<file path="config.mk">
export PLATFORM = asap7
export DESIGN_NAME = code_lock_core
export DESIGN_NICKNAME = d
export VERILOG_FILES = /design/src/rtl/code_lock_pkg.sv /design/src/rtl/code_lock_core_btn_edge.sv /design/src/rtl/code_lock_core.sv
export SDC_FILE = /design/constraint.sdc
export NUM_CORES = 1
export LEC_CHECK = 0
export ABC_AREA = 1
export CORE_ASPECT_RATIO = 0.8
export CORE_MARGIN = 2
export CORE_UTILIZATION = 50
export CORNER = BC
export CTS_BUF_LIST = BUFx8_ASAP7_75t_R
export CTS_CLUSTER_SIZE = 40
export DETAILED_ROUTE_END_ITERATION = 7
export DONT_BUFFER_PORTS = 1
export GPL_TIMING_DRIVEN = 1
export PLACE_DENSITY = 0.8
export SYNTH_ARGS = -nofsm -noshare
export SYNTH_HDL_FRONTEND = slang
export SYNTH_SLANG_ARGS = --single-unit
</file>
<file path="constraint.sdc">
# times in ps, capacitances in fF
create_clock -name clock -period 180 [get_ports clock]
set_input_delay 9 -clock clock [delete_from_list [all_inputs] [get_ports clock]]
set_output_delay 9 -clock clock [all_outputs]
set_load 5 [all_outputs]
</file>
<file path="src/rtl/code_lock_pkg.sv">
// Shared types and helpers for the code lock: FSM state encoding, button
// indices into the vectored edge detector, and the lockout-length function.
package code_lock_pkg;

  localparam int unsigned STATE_W = 3;

  typedef enum logic [STATE_W-1:0] {
    S_IDLE    = 3'd0,
    S_ENTRY   = 3'd1,
    S_CHECK   = 3'd2,
    S_PASS    = 3'd3,
    S_FAIL    = 3'd4,
    S_LOCKOUT = 3'd5,
    S_PROGRAM = 3'd6
  } state_t;

  localparam int unsigned BTN_ENTER0  = 0;
  localparam int unsigned BTN_ENTER1  = 1;
  localparam int unsigned BTN_CONFIRM = 2;
  localparam int unsigned BTN_CLEAR   = 3;
  localparam int unsigned BTN_CHANGE  = 4;
  localparam int unsigned BTN_N       = 5;

  // Value presented on state_o for a given state.
  function automatic logic [STATE_W-1:0] state_code(input state_t s);
    return STATE_W'(s);
  endfunction

  // Lockout length: base doubled per consecutive failure beyond the first.
  function automatic int unsigned lock_len(input int unsigned base,
                                           input int unsigned shift_max,
                                           input logic [1:0]  fails);
    int unsigned sh;
    sh = (fails == 2'd0) ? 0 : 32'(fails) - 1;
    if (sh > shift_max) sh = shift_max;
    return base << sh;
  endfunction

endpackage

</file>
<file path="src/rtl/code_lock_core_btn_edge.sv">
// Vectored button register with rising-edge detect; one event per press,
// released only by a low sample in between.
module btn_edge #(
  parameter int unsigned N = 1
) (
  input  logic         clock,
  input  logic         reset,
  input  logic [N-1:0] btn,
  output logic [N-1:0] rise_c
);

  logic [N-1:0] btn_q;

  always_ff @(posedge clock) begin
    if (reset) btn_q <= '0;
    else       btn_q <= btn;
  end

  assign rise_c = btn & ~btn_q;

endmodule

</file>
<file path="src/rtl/code_lock_core.sv">
// Binary-code lock FSM with exponential lockout and entry timeout.
// Define CODE_LOCK_PROGRAM_EN to enable the run-time code-change path.
module code_lock_core
  import code_lock_pkg::*;
#(
  parameter int unsigned         CODE_LEN       = 6,
  parameter logic [CODE_LEN-1:0] DEFAULT_CODE   = CODE_LEN'(6'b101101),
  parameter int unsigned         TIMEOUT        = 360,
  parameter int unsigned         PASS_HOLD      = 36,
  parameter int unsigned         FAIL_HOLD      = 36,
  parameter int unsigned         LOCK_BASE      = 90,
  parameter int unsigned         LOCK_SHIFT_MAX = 2
) (
  input  logic                                                clock,
  input  logic                                                reset,
  input  logic                                                enter0,
  input  logic                                                enter1,
  input  logic                                                confirm,
  input  logic                                                clear,
  input  logic                                                change_code,
  output logic                                                unlocked,
  output logic                                                fail,
  output logic                                                locked_out,
  output logic [2:0]                                          state_o,
  output logic [$clog2(CODE_LEN+2)-1:0]                       digits_entered,
  output logic [1:0]                                          fail_count,
  output logic [$clog2((LOCK_BASE<<LOCK_SHIFT_MAX)+1)-1:0]    lock_remaining
);

  localparam int unsigned CNT_W   = $clog2(CODE_LEN + 2);
  localparam int unsigned LR_W    = $clog2((LOCK_BASE << LOCK_SHIFT_MAX) + 1);
  localparam int unsigned TMR_MAX = (TIMEOUT > PASS_HOLD)
                                    ? ((TIMEOUT > FAIL_HOLD) ? TIMEOUT : FAIL_HOLD)
                                    : ((PASS_HOLD > FAIL_HOLD) ? PASS_HOLD : FAIL_HOLD);
  localparam int unsigned TMR_W   = $clog2(TMR_MAX + 1);

  logic [BTN_N-1:0]    btn;
  logic [BTN_N-1:0]    ev_c;
  logic                multi_c, clr_v, cfm_v, dig_v, dig_b, any_ev;

  state_t              state_q, state_d;
  logic [CODE_LEN-1:0] buf_q, buf_d;
  logic [CNT_W-1:0]    cnt_q, cnt_d;
  logic [TMR_W-1:0]    tmr_q, tmr_d;
  logic [1:0]          fc_q, fc_d;
  logic [LR_W-1:0]     lr_q, lr_d;
  logic [CODE_LEN-1:0] code_q;

  always_comb begin
    btn              = '0;
    btn[BTN_ENTER0]  = enter0;
    btn[BTN_ENTER1]  = enter1;
    btn[BTN_CONFIRM] = confirm;
    btn[BTN_CLEAR]   = clear;
    btn[BTN_CHANGE]  = change_code;
  end

  btn_edge #(.N(BTN_N)) u_btn_edge (
    .clock  (clock),
    .reset  (reset),
    .btn    (btn),
    .rise_c (ev_c)
  );

  // Clear beats everything; colliding digit/confirm events cancel each other.
  assign multi_c = (ev_c[BTN_ENTER0] & ev_c[BTN_ENTER1]) |
                   (ev_c[BTN_ENTER0] & ev_c[BTN_CONFIRM]) |
                   (ev_c[BTN_ENTER1] & ev_c[BTN_CONFIRM]);
  assign clr_v   = ev_c[BTN_CLEAR];
  assign cfm_v   = ev_c[BTN_CONFIRM] & ~multi_c & ~clr_v;
  assign dig_v   = (ev_c[BTN_ENTER0] | ev_c[BTN_ENTER1]) & ~multi_c & ~clr_v;
  assign dig_b   = ev_c[BTN_ENTER1];
  assign any_ev  = |ev_c;

`ifdef CODE_LOCK_PROGRAM_EN
  logic [CODE_LEN-1:0] code_d;
  logic                chg_v;
  assign chg_v = ev_c[BTN_CHANGE] & ~clr_v;

  always_ff @(posedge clock) begin
    if (reset) code_q <= DEFAULT_CODE;
    else       code_q <= code_d;
  end
`else
  assign code_q = DEFAULT_CODE;
`endif

  always_comb begin
    state_d = state_q;
    buf_d   = buf_q;
    cnt_d   = cnt_q;
    tmr_d   = tmr_q;
    fc_d    = fc_q;
    lr_d    = lr_q;
`ifdef CODE_LOCK_PROGRAM_EN
    code_d  = code_q;
`endif
    case (state_q)
      S_IDLE: begin
        if (dig_v) begin
          buf_d   = CODE_LEN'(dig_b);
          cnt_d   = CNT_W'(1);
          tmr_d   = '0;
          state_d = S_ENTRY;
        end
      end

      S_ENTRY, S_PROGRAM: begin
        // Any button edge, honoured or not, restarts the idle timer.
        if (any_ev) begin
          tmr_d = '0;
        end else if (tmr_q == TMR_W'(TIMEOUT - 1)) begin
          state_d = S_IDLE;
          buf_d   = '0;
          cnt_d   = '0;
          tmr_d   = '0;
        end else begin
          tmr_d = tmr_q + TMR_W'(1);
        end

        if (clr_v) begin
          state_d = S_IDLE;
          buf_d   = '0;
          cnt_d   = '0;
        end else if (cfm_v) begin
          if (state_q == S_ENTRY) begin
            state_d = S_CHECK;
          end else begin
`ifdef CODE_LOCK_PROGRAM_EN
            if (cnt_q == CNT_W'(CODE_LEN)) code_d = buf_q;
`endif
            state_d = S_IDLE;
            buf_d   = '0;
            cnt_d   = '0;
          end
        end else if (dig_v) begin
          buf_d = (buf_q << 1) | CODE_LEN'(dig_b);
          if (cnt_q != CNT_W'(CODE_LEN + 1)) cnt_d = cnt_q + CNT_W'(1);
        end
      end

      S_CHECK: begin
        if ((cnt_q == CNT_W'(CODE_LEN)) && (buf_q == code_q)) begin
          fc_d    = 2'd0;
          state_d = S_PASS;
        end else begin
          if (fc_q != 2'd3) fc_d = fc_q + 2'd1;
          state_d = S_FAIL;
        end
        buf_d = '0;
        cnt_d = '0;
        tmr_d = '0;
      end

      S_PASS: begin
`ifdef CODE_LOCK_PROGRAM_EN
        if (chg_v) begin
          state_d = S_PROGRAM;
          tmr_d   = '0;
        end else
`endif
        if (tmr_q == TMR_W'(PASS_HOLD - 1)) begin
          state_d = S_IDLE;
          tmr_d   = '0;
        end else begin
          tmr_d = tmr_q + TMR_W'(1);
        end
      end

      S_FAIL: begin
        if (tmr_q == TMR_W'(FAIL_HOLD - 1)) begin
          state_d = S_LOCKOUT;
          tmr_d   = '0;
          lr_d    = LR_W'(lock_len(LOCK_BASE, LOCK_SHIFT_MAX, fc_q));
        end else begin
          tmr_d = tmr_q + TMR_W'(1);
        end
      end

      S_LOCKOUT: begin
        if (lr_q <= LR_W'(1)) begin
          lr_d    = '0;
          state_d = S_IDLE;
        end else begin
          lr_d = lr_q - LR_W'(1);
        end
      end

      default: state_d = S_IDLE;
    endcase
  end

  always_ff @(posedge clock) begin
    if (reset) begin
      state_q    <= S_IDLE;
      buf_q      <= '0;
      cnt_q      <= '0;
      tmr_q      <= '0;
      fc_q       <= '0;
      lr_q       <= '0;
      unlocked   <= 1'b0;
      fail       <= 1'b0;
      locked_out <= 1'b0;
    end else begin
      state_q    <= state_d;
      buf_q      <= buf_d;
      cnt_q      <= cnt_d;
      tmr_q      <= tmr_d;
      fc_q       <= fc_d;
      lr_q       <= lr_d;
      unlocked   <= (state_d == S_PASS);
      fail       <= (state_d == S_FAIL);
      locked_out <= (state_d == S_LOCKOUT);
    end
  end

  assign state_o        = state_code(state_q);
  assign digits_entered = cnt_q;
  assign fail_count     = fc_q;
  assign lock_remaining = lr_q;

endmodule

</file>
==> parameters.txt, run 1 <==
Parameter                              Value

Die
  Die height ... 11.8 um
  Core box area ... 73.5 sq um
  Die Outline Area ... 163 sq um
  Count of pins on the block boundary ... 27
  Placement Rows ... 28
  X dimension of the die ... 13.8 um
  Starting Density ... 52.0%

Routing
  # DRC ... 0
  Count of antenna-violating nets left after detailed routing ... 0
  Mean number of vias per cell ... 6.03
  Starting DRT DRC Count ... 37
  WL final ... 698 um
  Mean routed wirelength per cell ... 1.51 um
  Drt first pass iters ... 2
  Total vias in the final route ... 2,788

STA
  Number of endpoints with negative hold slack in the final report ... 22
  Highest clock rate ... 5530 MHz
  Final Slew Violations ... 0
  Final setup violation count ... 2
  Share of the clock period used by the worst path ... 100%
  Worst-case hold slack ... -32.1 ps
  Final critical path time including I/O delays and setup ... 181 ps
  Worst-case headroom to the max-slew limit ... 77.4%
  Unrepaired setup endpoints after global routing ... true
  Worst setup slack after layout ... -0.850 ps
  Final Skew ... 2.52 ps
  Transition time at the pin with the least slew margin ... 72.4 ps

Setup path
  Arrival time of the worst setup path ... 209 ps
  Worst-path cell with the longest stage delay ... DFFHQNx2_ASAP7_75t_R
  Worst r2r dst ... buf_q[4]
  Ordered cell list for the critical path ... INVx4 > NOR2x2 > NAND2x2 > AOI21x1 > OAI21x1 > OAI21x1 > BUFx6f > NAND2x1 > AOI21x1
  Type of element launching the critical path ... flip-flop
  Worst Path Required ... 208 ps
  Crit path capture type ... flip-flop
  Maximum fanout along the worst path ... 7
  CP peak stage delay ... 51 ps
  Register-to-Register Path Depth ... 9
  Setup slack of the most critical reg-to-reg path ... -0.9 ps
  CP Class ... reg -> reg
  Reg-to-reg startpoint ... state_o[0]

Layout
  Area of the multi-input gates ... 24.3 sq um
  Share of cells above drive strength 1 ... 38.2%
  Antenna cell count ... 0
  Final net count ... 412
  Area taken by flip-flops and latches ... 11.7 sq um
  Count of non-filler cells in the finished layout ... 462
  Final Instance Area ... 48.4 sq um
  Number of fillers in the final layout ... 374
  Layout area overhead ... 26.7%

CTS
  Hold-fix buffers at CTS ... 16
  Clock Tree Root ... BUFx8_ASAP7_75t_R
  Depth of the CTS H-tree ... 2
  Source-to-sink clock delay at the later pin of the worst-skew pair ... 37 ps
  CTS tree ... done
  Clock slew seen by the registers of the worst setup and hold paths ... 14 ps
  Number of buffers added by the clock tree synthesis step ... 5
  Clk buf depth ... 2
  Sinks on the clock net ... 40

GRT
  Number of global-route vias before repair ... 2,565
  Global-route congestion overflow total ... 0
  Maximum number of pins on one net before global-route repair ... 24
  First-pass GRT wire length ... 1140 um
  Total Routing Usage GR ... 5.28%

Yosys
  Mapped cell area ... 38.2 sq um
  Mapped Nets ... 329
  Area leader, netlist ... DFFHQNx1_ASAP7_75t_R
  Dominant cells by area after synthesis ... DFFHQNx1_ASAP7_75t_R, NAND2x1_ASAP7_75t_R, NOR2x1_ASAP7_75t_R
  Part of the Yosys area used for sequential elements ... 30.5%
  Number of distinct library cell variants in the gate-level netlist after synthesis ... 29
  Post-Syn Area per Cell ... 0.119 sq um
  Synth top area share ... 30.5%
  FFs w/ async S/R, synth ... 0%
  Synth Warn # ... 1
  Dominant synthesized flop cell ... DFFHQNx1_ASAP7_75t_R
  Top-count cell post-synth ... NAND2x1_ASAP7_75t_R
  Flip-flop and latch count after synthesis ... 40
  Synthesized instance count ... 322
  Commonest cells in the synthesized netlist ... NAND2x1_ASAP7_75t_R, INVx1_ASAP7_75t_R, DFFHQNx1_ASAP7_75t_R, NOR2x1_ASAP7_75t_R, AOI21x1_ASAP7_75t_R

Power
  Leakage component of the power ... 36.3 nW
  Peak ir drop on the vdd network ... 5.86 mV
  Areal power density over the cells ... 15,200 nW/um^2

Placed design
  Buffers on Ports ... 0
  Instance count after placement with tap cells included ... 428
  Placement Cell Area ... 44.7 sq um
  HPWL after DPL ... 549 um
  Final weighted congestion of routability-driven global placement ... 0.567

Hold path
  Origin of the worst min-delay path ... reset
  Worst Hold Class ... in -> reg
  Hold Path Sink ... tmr_q[8]
  Cell count of the worst hold path ... 1

Run
  Total of max-cap violations ... 0

Run status
  Violations in the final reports ... hold timing, setup timing
  Result of the run ... complete, but fails checks
metrics by stage:
step	power, mW	setup TNS, ps	hold slack, ps	util (%)	setup WS (ps)
4_1_cts	0.731	0	-31.3	64.4	0.620
2_1_floorplan	0.435	-53.8	11.2	-	-6.28
3_5_place_dp	0.459	-80.7	8.23	60.9	-7.39
6_report	0.735	-1.61	-32.1	65.9	-0.850
3_3_place_gp	0.458	-50.6	8.59	60.9	-6.79
5_1_grt	0.750	-82.5	-32.5	65.9	-9.47
where the power goes:
| group | internal [mW] | switching, mW | leakage (nW) | total [mW] |
|---|---|---|---|---|
| Sequential | 0.342 | 0.00539 | 6.61 | 0.347 |
| Clock | 0.138 | 0.134 | 0.973 | 0.272 |
| Combinational | 0.0539 | 0.0620 | 28.7 | 0.116 |
| Total | 0.534 | 0.201 | 36.3 | 0.735 |
worst max-delay path, delay by kind of cell, from the launching register on:
family	cells	cell delay (ps)
buffers and inverters	2	30
AOI/OAI and AO/OA	4	55
and+or+nand+nor	3	31
DFF	1	51
what timing repair did:
action,4_1_cts,5_1_grt
endpoints found under the setup margin,10,23
setup buffers,3,6
pin swaps,2,14
cloned,0,1
resized for setup,0,9
endpoints found under the hold margin,28,23
state kept, by name (all words and copies together) (netlist names):
name / count
digits_entered: 3
unlocked: 1
u_btn_edge.btn_q: 5
locked_out: 1
state_o: 3
fail: 1
buf_q: 6
lock_remaining: 9
fail_count: 2
tmr_q: 9
worst max-delay path by stage:
stage               start           endpoint  slack, ps  depth (start not counted)
3_3_place_gp   state_o[2]  lock_remaining[7]         -7                          8
3_5_place_dp   state_o[2]  lock_remaining[6]         -7                          8
4_1_cts        state_o[2]  lock_remaining[5]        0.6                          8
6_report       state_o[0]           buf_q[4]       -0.9                          9
2_1_floorplan  state_o[0]         state_o[0]         -6                         10
5_1_grt        state_o[1]         state_o[0]         -9                         10
cell families after synthesis:
| kind of cell | count (synthesis) | synth area share [%] |
|---|---|---|
| buffers and inverters | 56 | 7.60 |
| AND/OR/NAND/NOR | 149 | 38.4 |
| AO/OA/AOI/OAI | 65 | 18.4 |
| XOR/XNOR | 12 | 5.08 |
| flip-flops | 40 | 30.5 |
area by class of cell:
type,count,share of cell area [%]
Clock inverter,3,0.572
Timing Repair Buffer,82,14.8
Tap cell,56,3.37
Inverter,49,4.97
Clock buffer,5,1.81
Sequential cell,40,24.1
Multi-Input combinational cell,226,50.2
Timing Repair inverter,1,0.151
metal layers:
layer,vias to the layer above,wire [um],track usage [%],part of all wire (%)
M7,-,0,0,0
M6,0,0,0,0
M5,0,13,0.838,1.9
M4,21,68,2.14,9.7
M3,105,339,10.8,49
M2,1493,276,11.7,40
M1,1169,-,-,-
placed cells by master (no fill, tap or decap), types with 2 or more instances in the layout:
| cell | instances |
|---|---|
| INVx1_ASAP7_75t_R | 40 |
| OR2x2_ASAP7_75t_R | 2 |
| AND4x1_ASAP7_75t_R | 2 |
| XOR2x2_ASAP7_75t_R | 9 |
| INVx4_ASAP7_75t_R | 4 |
| INVx2_ASAP7_75t_R | 3 |
| NAND3x1_ASAP7_75t_R | 8 |
| OAI21x1_ASAP7_75t_R | 16 |
| AND3x1_ASAP7_75t_R | 8 |
| NAND2x1_ASAP7_75t_R | 52 |
| AOI21x1_ASAP7_75t_R | 21 |
| OA21x2_ASAP7_75t_R | 5 |
| NOR2x1_ASAP7_75t_R | 34 |
| AOI211x1_ASAP7_75t_R | 2 |
| DFFHQNx1_ASAP7_75t_R | 39 |
| BUFx8_ASAP7_75t_R | 5 |
| BUFx2_ASAP7_75t_R | 16 |
| BUFx6f_ASAP7_75t_R | 4 |
| NOR2x2_ASAP7_75t_R | 3 |
| AO21x1_ASAP7_75t_R | 20 |
| XNOR2x2_ASAP7_75t_R | 2 |
| NOR3x1_ASAP7_75t_R | 7 |
| INVx3_ASAP7_75t_R | 5 |
| BUFx3_ASAP7_75t_R | 62 |
| NAND2x2_ASAP7_75t_R | 15 |
| AND2x2_ASAP7_75t_R | 15 |
Power figures use the tool's default switching activity.
==> run 2: changes to the inputs <==
--- a/config.mk
+++ b/config.mk
@@ -15,7 +15,7 @@
 export DETAILED_ROUTE_END_ITERATION = 7
 export DONT_BUFFER_PORTS = 1
 export GPL_TIMING_DRIVEN = 1
-export PLACE_DENSITY = 0.8
+export PLACE_DENSITY = 0.75
 export SYNTH_ARGS = -nofsm -noshare
 export SYNTH_HDL_FRONTEND = slang
 export SYNTH_SLANG_ARGS = --single-unit
==> run 2 against run 1 <==
Critical endpoint is now state_o[0]. Sequential power about the same. Largest cell class unchanged. Non-clock buffer count grew 5. Via count is 2.0% lower. Die area stayed put. First-iteration DRC count shrank 14%. Critical path type unchanged. The run still ends with hold timing, setup timing unresolved.
==> parameters.txt, run 2 (synthesized netlist as in run 1, its figures left out) <==
Parameter                              Value

Setup path
  Worst-path cell with the longest stage delay ... DFFHQNx1_ASAP7_75t_R
  Worst Path Required ... 209 ps
  Type of element launching the critical path ... flip-flop
  Cell family with most CP delay ... simple AND/OR/NAND/NOR gates
  Maximum fanout along the worst path ... 4
  Crit path capture type ... flip-flop
  Ordered cell list for the critical path ... NAND2x2 > BUFx3 > NAND2x2 > NOR3x1 > BUFx3 > NOR2x2 > NAND2x2 > OAI21x1 > NOR2x1 > NOR2x1
  Arrival time of the worst setup path ... 211 ps
  Most Frequent Cell on Critical Path ... NAND2x2_ASAP7_75t_R
  CP Class ... reg -> reg
  Buffers & Inverters on Critical Path ... 2
  CP peak stage delay ... 43 ps

CTS
  Depth of the CTS H-tree ... 2
  CTS tree ... done
  Clock slew seen by the registers of the worst setup and hold paths ... 14 ps
  Number of buffers added by the clock tree synthesis step ... 5
  Sinks on the clock net ... 40
  Hold-fix buffers at CTS ... 16
  Source-to-sink clock delay at the later pin of the worst-skew pair ... 37 ps
  Clock Tree Root ... BUFx8_ASAP7_75t_R
  Clk buf depth ... 2

Layout
  Number of fillers in the final layout ... 379
  Count of non-filler cells in the finished layout ... 467
  Share of cells above drive strength 1 ... 38.7%
  Highest-count cells in the layout ignoring fill and taps ... BUFx3_ASAP7_75t_R, NAND2x1_ASAP7_75t_R, INVx1_ASAP7_75t_R, DFFHQNx1_ASAP7_75t_R, NOR2x1_ASAP7_75t_R
  Most common library cell in the layout ignoring fill and taps ... BUFx3_ASAP7_75t_R
  Area taken by flip-flops and latches ... 11.7 sq um
  Final net count ... 417
  Layout area overhead ... 27.6%
  Antenna cell count ... 0
  Area of the multi-input gates ... 24.2 sq um

Run status
  Result of the run ... complete, but fails checks
  Violations in the final reports ... hold timing, setup timing

Die
  Die Outline Area ... 163 sq um
  Starting Density ... 52.0%
  Core box area ... 73.5 sq um
  Placement Rows ... 28
  X dimension of the die ... 13.8 um
  Die height ... 11.8 um
  Count of pins on the block boundary ... 27

GRT
  Total Routing Usage GR ... 5.39%
  Number of global-route vias before repair ... 2,635
  Global-route congestion overflow total ... 0
  Maximum number of pins on one net before global-route repair ... 24
  First-pass GRT wire length ... 1160 um

Placed design
  Instance count after placement with tap cells included ... 439
  HPWL after DPL ... 548 um
  Buffers on Ports ... 0
  Final weighted congestion of routability-driven global placement ... 0.549
  Worst slack at placement ... -9.42 ps

Routing
  Count of antenna-violating nets left after detailed routing ... 0
  Mean routed wirelength per cell ... 1.50 um
  Starting DRT DRC Count ... 32
  Drt first pass iters ... 2
  Mean number of vias per cell ... 5.85
  WL final ... 701 um
  # DRC ... 0
  Total vias in the final route ... 2,731

STA
  Final setup violation count ... 6
  Transition time at the pin with the least slew margin ... 73.6 ps
  Highest clock rate ... 5500 MHz
  Worst-case hold slack ... -32.7 ps
  Final Skew ... 2.56 ps
  Unrepaired setup endpoints after global routing ... true
  Share of the clock period used by the worst path ... 101%
  Final Slew Violations ... 0
  Worst setup slack after layout ... -1.77 ps
  Worst-case headroom to the max-slew limit ... 77.0%
  Number of endpoints with negative hold slack in the final report ... 23
  Final critical path time including I/O delays and setup ... 182 ps

Power
  Peak ir drop on the vdd network ... 5.52 mV
  Areal power density over the cells ... 15,000 nW/um^2
  Leakage component of the power ... 36.8 nW
  Total power of the final layout ... 0.734 mW

Hold path
  Worst Hold Class ... in -> reg

Run
  Total of max-cap violations ... 0
-- run 2: worst paths after layout --
path	from	endpoint	slack (ps)	cells after the start
setup / recovery	u_btn_edge.btn_q[1]	state_o[0]	-2	10
hold / removal	reset	digits_entered[2]	-33	1
setup reg to reg	u_btn_edge.btn_q[1]	state_o[0]	-2	10
hold reg to reg	buf_q[5]	buf_q[5]	46	3
-- run 2: final cells by class --
cell class	instances	share of cell area, %
well taps	56	3.35
repair buffers	87	15.6
multi-input cells	226	49.6
clock buffers	5	1.79
inverters	49	4.99
repair inverters	1	0.150
clock inverters	3	0.568
flip-flops and latches	40	24.0
-- run 2: per-layer routing --
metal	share of wire [%]	global-route usage, %	wire [um]
M2	42	11.8	294
M3	48	10.9	339
M4	7.3	2.12	51
M5	2.0	1.14	14
M6	0	0	0
M7	0	0	0
-- run 2: what timing repair did --
item | in CTS | in global routing
setup buffers | 1 | 3
endpoints found under the hold margin | 28 | 23
cloned | 0 | 1
gates resized for setup | 2 | 6
endpoints found under the setup margin | 13 | 27
pin swaps | 5 | 9
-- run 2: power breakdown --
part	leakage [nW]	switching, mW	internal (mW)
clock network	0.973	0.134	0.138
registers	6.61	0.00585	0.342
logic	29.2	0.0604	0.0532
-- run 2: metrics by stage --
step                util (%)  hold slack, ps  instance area, sq um  setup TNS [ps]
CTS                     65.7           -32.3                  48.3          -0.194
detailed placement      62.3            8.14                  45.8           -72.9
global route            66.3           -34.6                  48.8            -108
global placement        62.3            8.33                  45.8           -49.0
floorplan                  -            11.2                  38.5           -53.8
finish                  66.3           -32.7                  48.8           -5.67
-- run 2: worst reg2reg max path, stage delays in order (launching register included) --
cell	delay (ps)
DFFHQNx1_ASAP7_75t_R	43
NAND2x2_ASAP7_75t_R	12
BUFx3_ASAP7_75t_R	18
NAND2x2_ASAP7_75t_R	13
NOR3x1_ASAP7_75t_R	15
BUFx3_ASAP7_75t_R	20
NOR2x2_ASAP7_75t_R	11
NAND2x2_ASAP7_75t_R	8
OAI21x1_ASAP7_75t_R	14
NOR2x1_ASAP7_75t_R	11
NOR2x1_ASAP7_75t_R	8
==> run 3: changes to the inputs <==
--- a/config.mk
+++ b/config.mk
@@ -8,14 +8,16 @@
 export ABC_AREA = 1
 export CORE_ASPECT_RATIO = 0.8
 export CORE_MARGIN = 2
-export CORE_UTILIZATION = 50
+export CORE_UTILIZATION = 25
 export CORNER = BC
-export CTS_BUF_LIST = BUFx8_ASAP7_75t_R
+export CTS_BUF_LIST = BUFx2_ASAP7_75t_R BUFx4_ASAP7_75t_R BUFx8_ASAP7_75t_R
 export CTS_CLUSTER_SIZE = 40
 export DETAILED_ROUTE_END_ITERATION = 7
 export DONT_BUFFER_PORTS = 1
 export GPL_TIMING_DRIVEN = 1
-export PLACE_DENSITY = 0.75
+export PLACE_DENSITY = 0.47
 export SYNTH_ARGS = -nofsm -noshare
 export SYNTH_HDL_FRONTEND = slang
+export SYNTH_HIERARCHICAL = 1
+export SYNTH_MINIMUM_KEEP_SIZE = 0
 export SYNTH_SLANG_ARGS = --single-unit
==> run 3 against run 2 <==
The flow still finishes with violations (hold timing, setup timing). Largest power group unchanged. Core utilization down 31 points. Clock-buffer cell count up 1. Wire length up 18%. Critical path type unchanged. Largest cell class unchanged. Sequential power about the same.
==> parameters.txt, run 3 <==
Parameter                              Value

GRT
  Most used routing layer in global routing ... M2
  Maximum number of pins on one net before global-route repair ... 33
  Total Routing Usage GR ... 3.85%
  First-pass GRT wire length ... 1360 um
  Global-route congestion overflow total ... 0
  GRT M2 Usage ... 9.58%
  Global-route track usage on M3 ... 6.69%
  Global routing M4 resource utilization ... 1.19%
  Number of global-route vias before repair ... 2,852

CTS
  Clock slew seen by the registers of the worst setup and hold paths ... 19 ps
  CTS tree ... done
  Number of buffers added by the clock tree synthesis step ... 5
  Hold-fix buffers at CTS ... 31
  Source-to-sink clock delay at the later pin of the worst-skew pair ... 43 ps
  Sinks on the clock net ... 40
  Clk buf depth ... 2
  Clock Tree Root ... BUFx4_ASAP7_75t_R
  Depth of the CTS H-tree ... 2

Die
  Starting Density ... 26.0%
  Count of pins on the block boundary ... 27
  Die height ... 15.2 um
  Die Outline Area ... 273 sq um
  Placement Rows ... 40
  Core box area ... 150 sq um
  X dimension of the die ... 18.0 um

Setup path
  Reg-to-reg startpoint ... state_o[2]
  Worst Path Required ... 216 ps
  Worst-path cell with the longest stage delay ... DFFHQNx1_ASAP7_75t_R
  CP Class ... reg -> reg
  CP peak stage delay ... 44 ps
  Type of element launching the critical path ... flip-flop
  Capture point of the worst path ... state_o[2]
  Crit path capture type ... flip-flop
  Register-to-Register Path Depth ... 9
  Ordered cell list for the critical path ... BUFx6f > AND2x4 > NAND2x1 > OA21x2 > NOR2x2 > BUFx6f > NAND2x2 > OR4x1 > NAND2x1
  Maximum fanout along the worst path ... 6
  Arrival time of the worst setup path ... 221 ps
  Worst r2r dst ... state_o[2]
  Levels on crit path ... 9
  Setup slack of the most critical reg-to-reg path ... -5 ps
  Cell family with most CP delay ... simple AND/OR/NAND/NOR gates
  First element of the critical path ... state_o[2]
  Buffers & Inverters on Critical Path ... 2

Placed design
  HPWL after DPL ... 646 um
  Worst slack at placement ... -11.4 ps
  Final weighted congestion of routability-driven global placement ... 0.528
  Instance count after placement with tap cells included ... 471
  Buffers on Ports ... 0

STA
  Worst-case headroom to the max-slew limit ... 85.5%
  Transition time at the pin with the least slew margin ... 46.5 ps
  Final setup violation count ... 20
  Setup TNS ... -34.5 ps
  Share of the clock period used by the worst path ... 103%
  Final Slew Violations ... 0
  Unrepaired setup endpoints after global routing ... true
  Final critical path time including I/O delays and setup ... 185 ps
  Highest clock rate ... 5400 MHz
  Final Skew ... 2.58 ps
  Worst-case hold slack ... -37.8 ps
  Number of endpoints with negative hold slack in the final report ... 31
  Worst setup slack after layout ... -5.04 ps

Power
  Areal power density over the cells ... 13,100 nW/um^2
  Peak ir drop on the vdd network ... 4.67 mV
  Leakage component of the power ... 39.4 nW

Yosys
  Area leader, netlist ... DFFHQNx1_ASAP7_75t_R
  Post-Syn Area per Cell ... 0.120 sq um
  Part of the Yosys area used for sequential elements ... 29.9%
  Dominant cells by area after synthesis ... DFFHQNx1_ASAP7_75t_R, NAND2x1_ASAP7_75t_R, AOI21x1_ASAP7_75t_R
  Synth top area share ... 29.9%
  Mapped cell area ... 39.0 sq um
  FFs w/ async S/R, synth ... 0%
  Flip-flop and latch count after synthesis ... 40
  Top-count cell post-synth ... INVx1_ASAP7_75t_R
  Synth Warn # ... 33
  Synthesized instance count ... 326
  Mapped Nets ... 333
  Commonest cells in the synthesized netlist ... INVx1_ASAP7_75t_R, NAND2x1_ASAP7_75t_R, DFFHQNx1_ASAP7_75t_R, AOI21x1_ASAP7_75t_R, NOR2x1_ASAP7_75t_R
  Number of distinct library cell variants in the gate-level netlist after synthesis ... 31
  Dominant synthesized flop cell ... DFFHQNx1_ASAP7_75t_R

Layout
  Number of fillers in the final layout ... 749
  Most common library cell in the layout ignoring fill and taps ... BUFx3_ASAP7_75t_R
  Highest-count cells in the layout ignoring fill and taps ... BUFx3_ASAP7_75t_R, INVx1_ASAP7_75t_R, NAND2x1_ASAP7_75t_R
  Final net count ... 443
  Layout area overhead ... 34.1%
  Antenna cell count ... 0
  Count of non-filler cells in the finished layout ... 517
  Share of cells above drive strength 1 ... 46.2%
  Area taken by flip-flops and latches ... 11.7 sq um
  Area of the multi-input gates ... 24.9 sq um

Routing
  Total vias in the final route ... 2,891
  Starting DRT DRC Count ... 46
  Mean routed wirelength per cell ... 1.59 um
  Count of antenna-violating nets left after detailed routing ... 0
  # DRC ... 0
  Drt first pass iters ... 3
  WL final ... 824 um
  Mean number of vias per cell ... 5.59

Hold path
  Worst Hold Class ... in -> reg

Run status
  Violations in the final reports ... hold timing, setup timing
  Result of the run ... complete, but fails checks

Run
  Total of max-cap violations ... 0
run 3: area by class of cell:
cell class / instances / area share (%)
tap: 80 / 4.46
clock inverter: 2 / 0.223
clock buffer: 6 / 1.31
multi-input combinational: 220 / 47.6
sequential: 40 / 22.4
inverter: 59 / 5.58
timing repair buffer: 110 / 18.4
run 3: worst min path at each step:
stage                     endpoint    from  cells after the start
6_report                  tmr_q[7]   reset                      1
3_5_place_dp              tmr_q[5]   reset                      1
2_1_floorplan  u_btn_edge/btn_q[0]  enter0                      2
3_3_place_gp              tmr_q[7]   reset                      1
5_1_grt                   tmr_q[5]   reset                      1
4_1_cts                   tmr_q[5]   reset                      1
run 3: cells by family after synthesis:
group,after synthesis,synth area share [%]
DFF,40,29.9
and+or+nand+nor,137,36.1
xor gates and xnor gates,8,3.29
AOI/OAI and AO/OA,75,21.3
buffers and inverters,66,9.38
run 3: per-stage QoR:
stage	util (%)	hold slack, ps	power [mW]	cell area, sq um
floorplan	-	10.4	0.443	39.5
global placement	31.7	10.2	0.459	47.5
detailed placement	31.7	10.6	0.460	47.5
CTS	34.4	-37.5	0.692	51.6
global route	34.9	-39.4	0.706	52.3
finish	34.9	-37.8	0.686	52.3
run 3: metal layers:
metal | vias to the layer above | wire (um)
M1 | 1251 | -
M3 | 79 | 340
M5 | 0 | 41
M4 | 25 | 44
M6 | 0 | 0
M7 | - | 0
M2 | 1536 | 398
run 3: timing repair:
item / in CTS / in global routing
hold endpoints to repair: 38 / 30
setup buffers: 5 / 2
endpoints found under the setup margin: 23 / 30
pin swaps: 17 / 6
gates resized for setup: 10 / 7
run 3: power breakdown:
| part | internal (mW) | switching (mW) |
|---|---|---|
| sequential | 0.341 | 0.00514 |
| clock | 0.0952 | 0.117 |
| combinational | 0.0650 | 0.0619 |
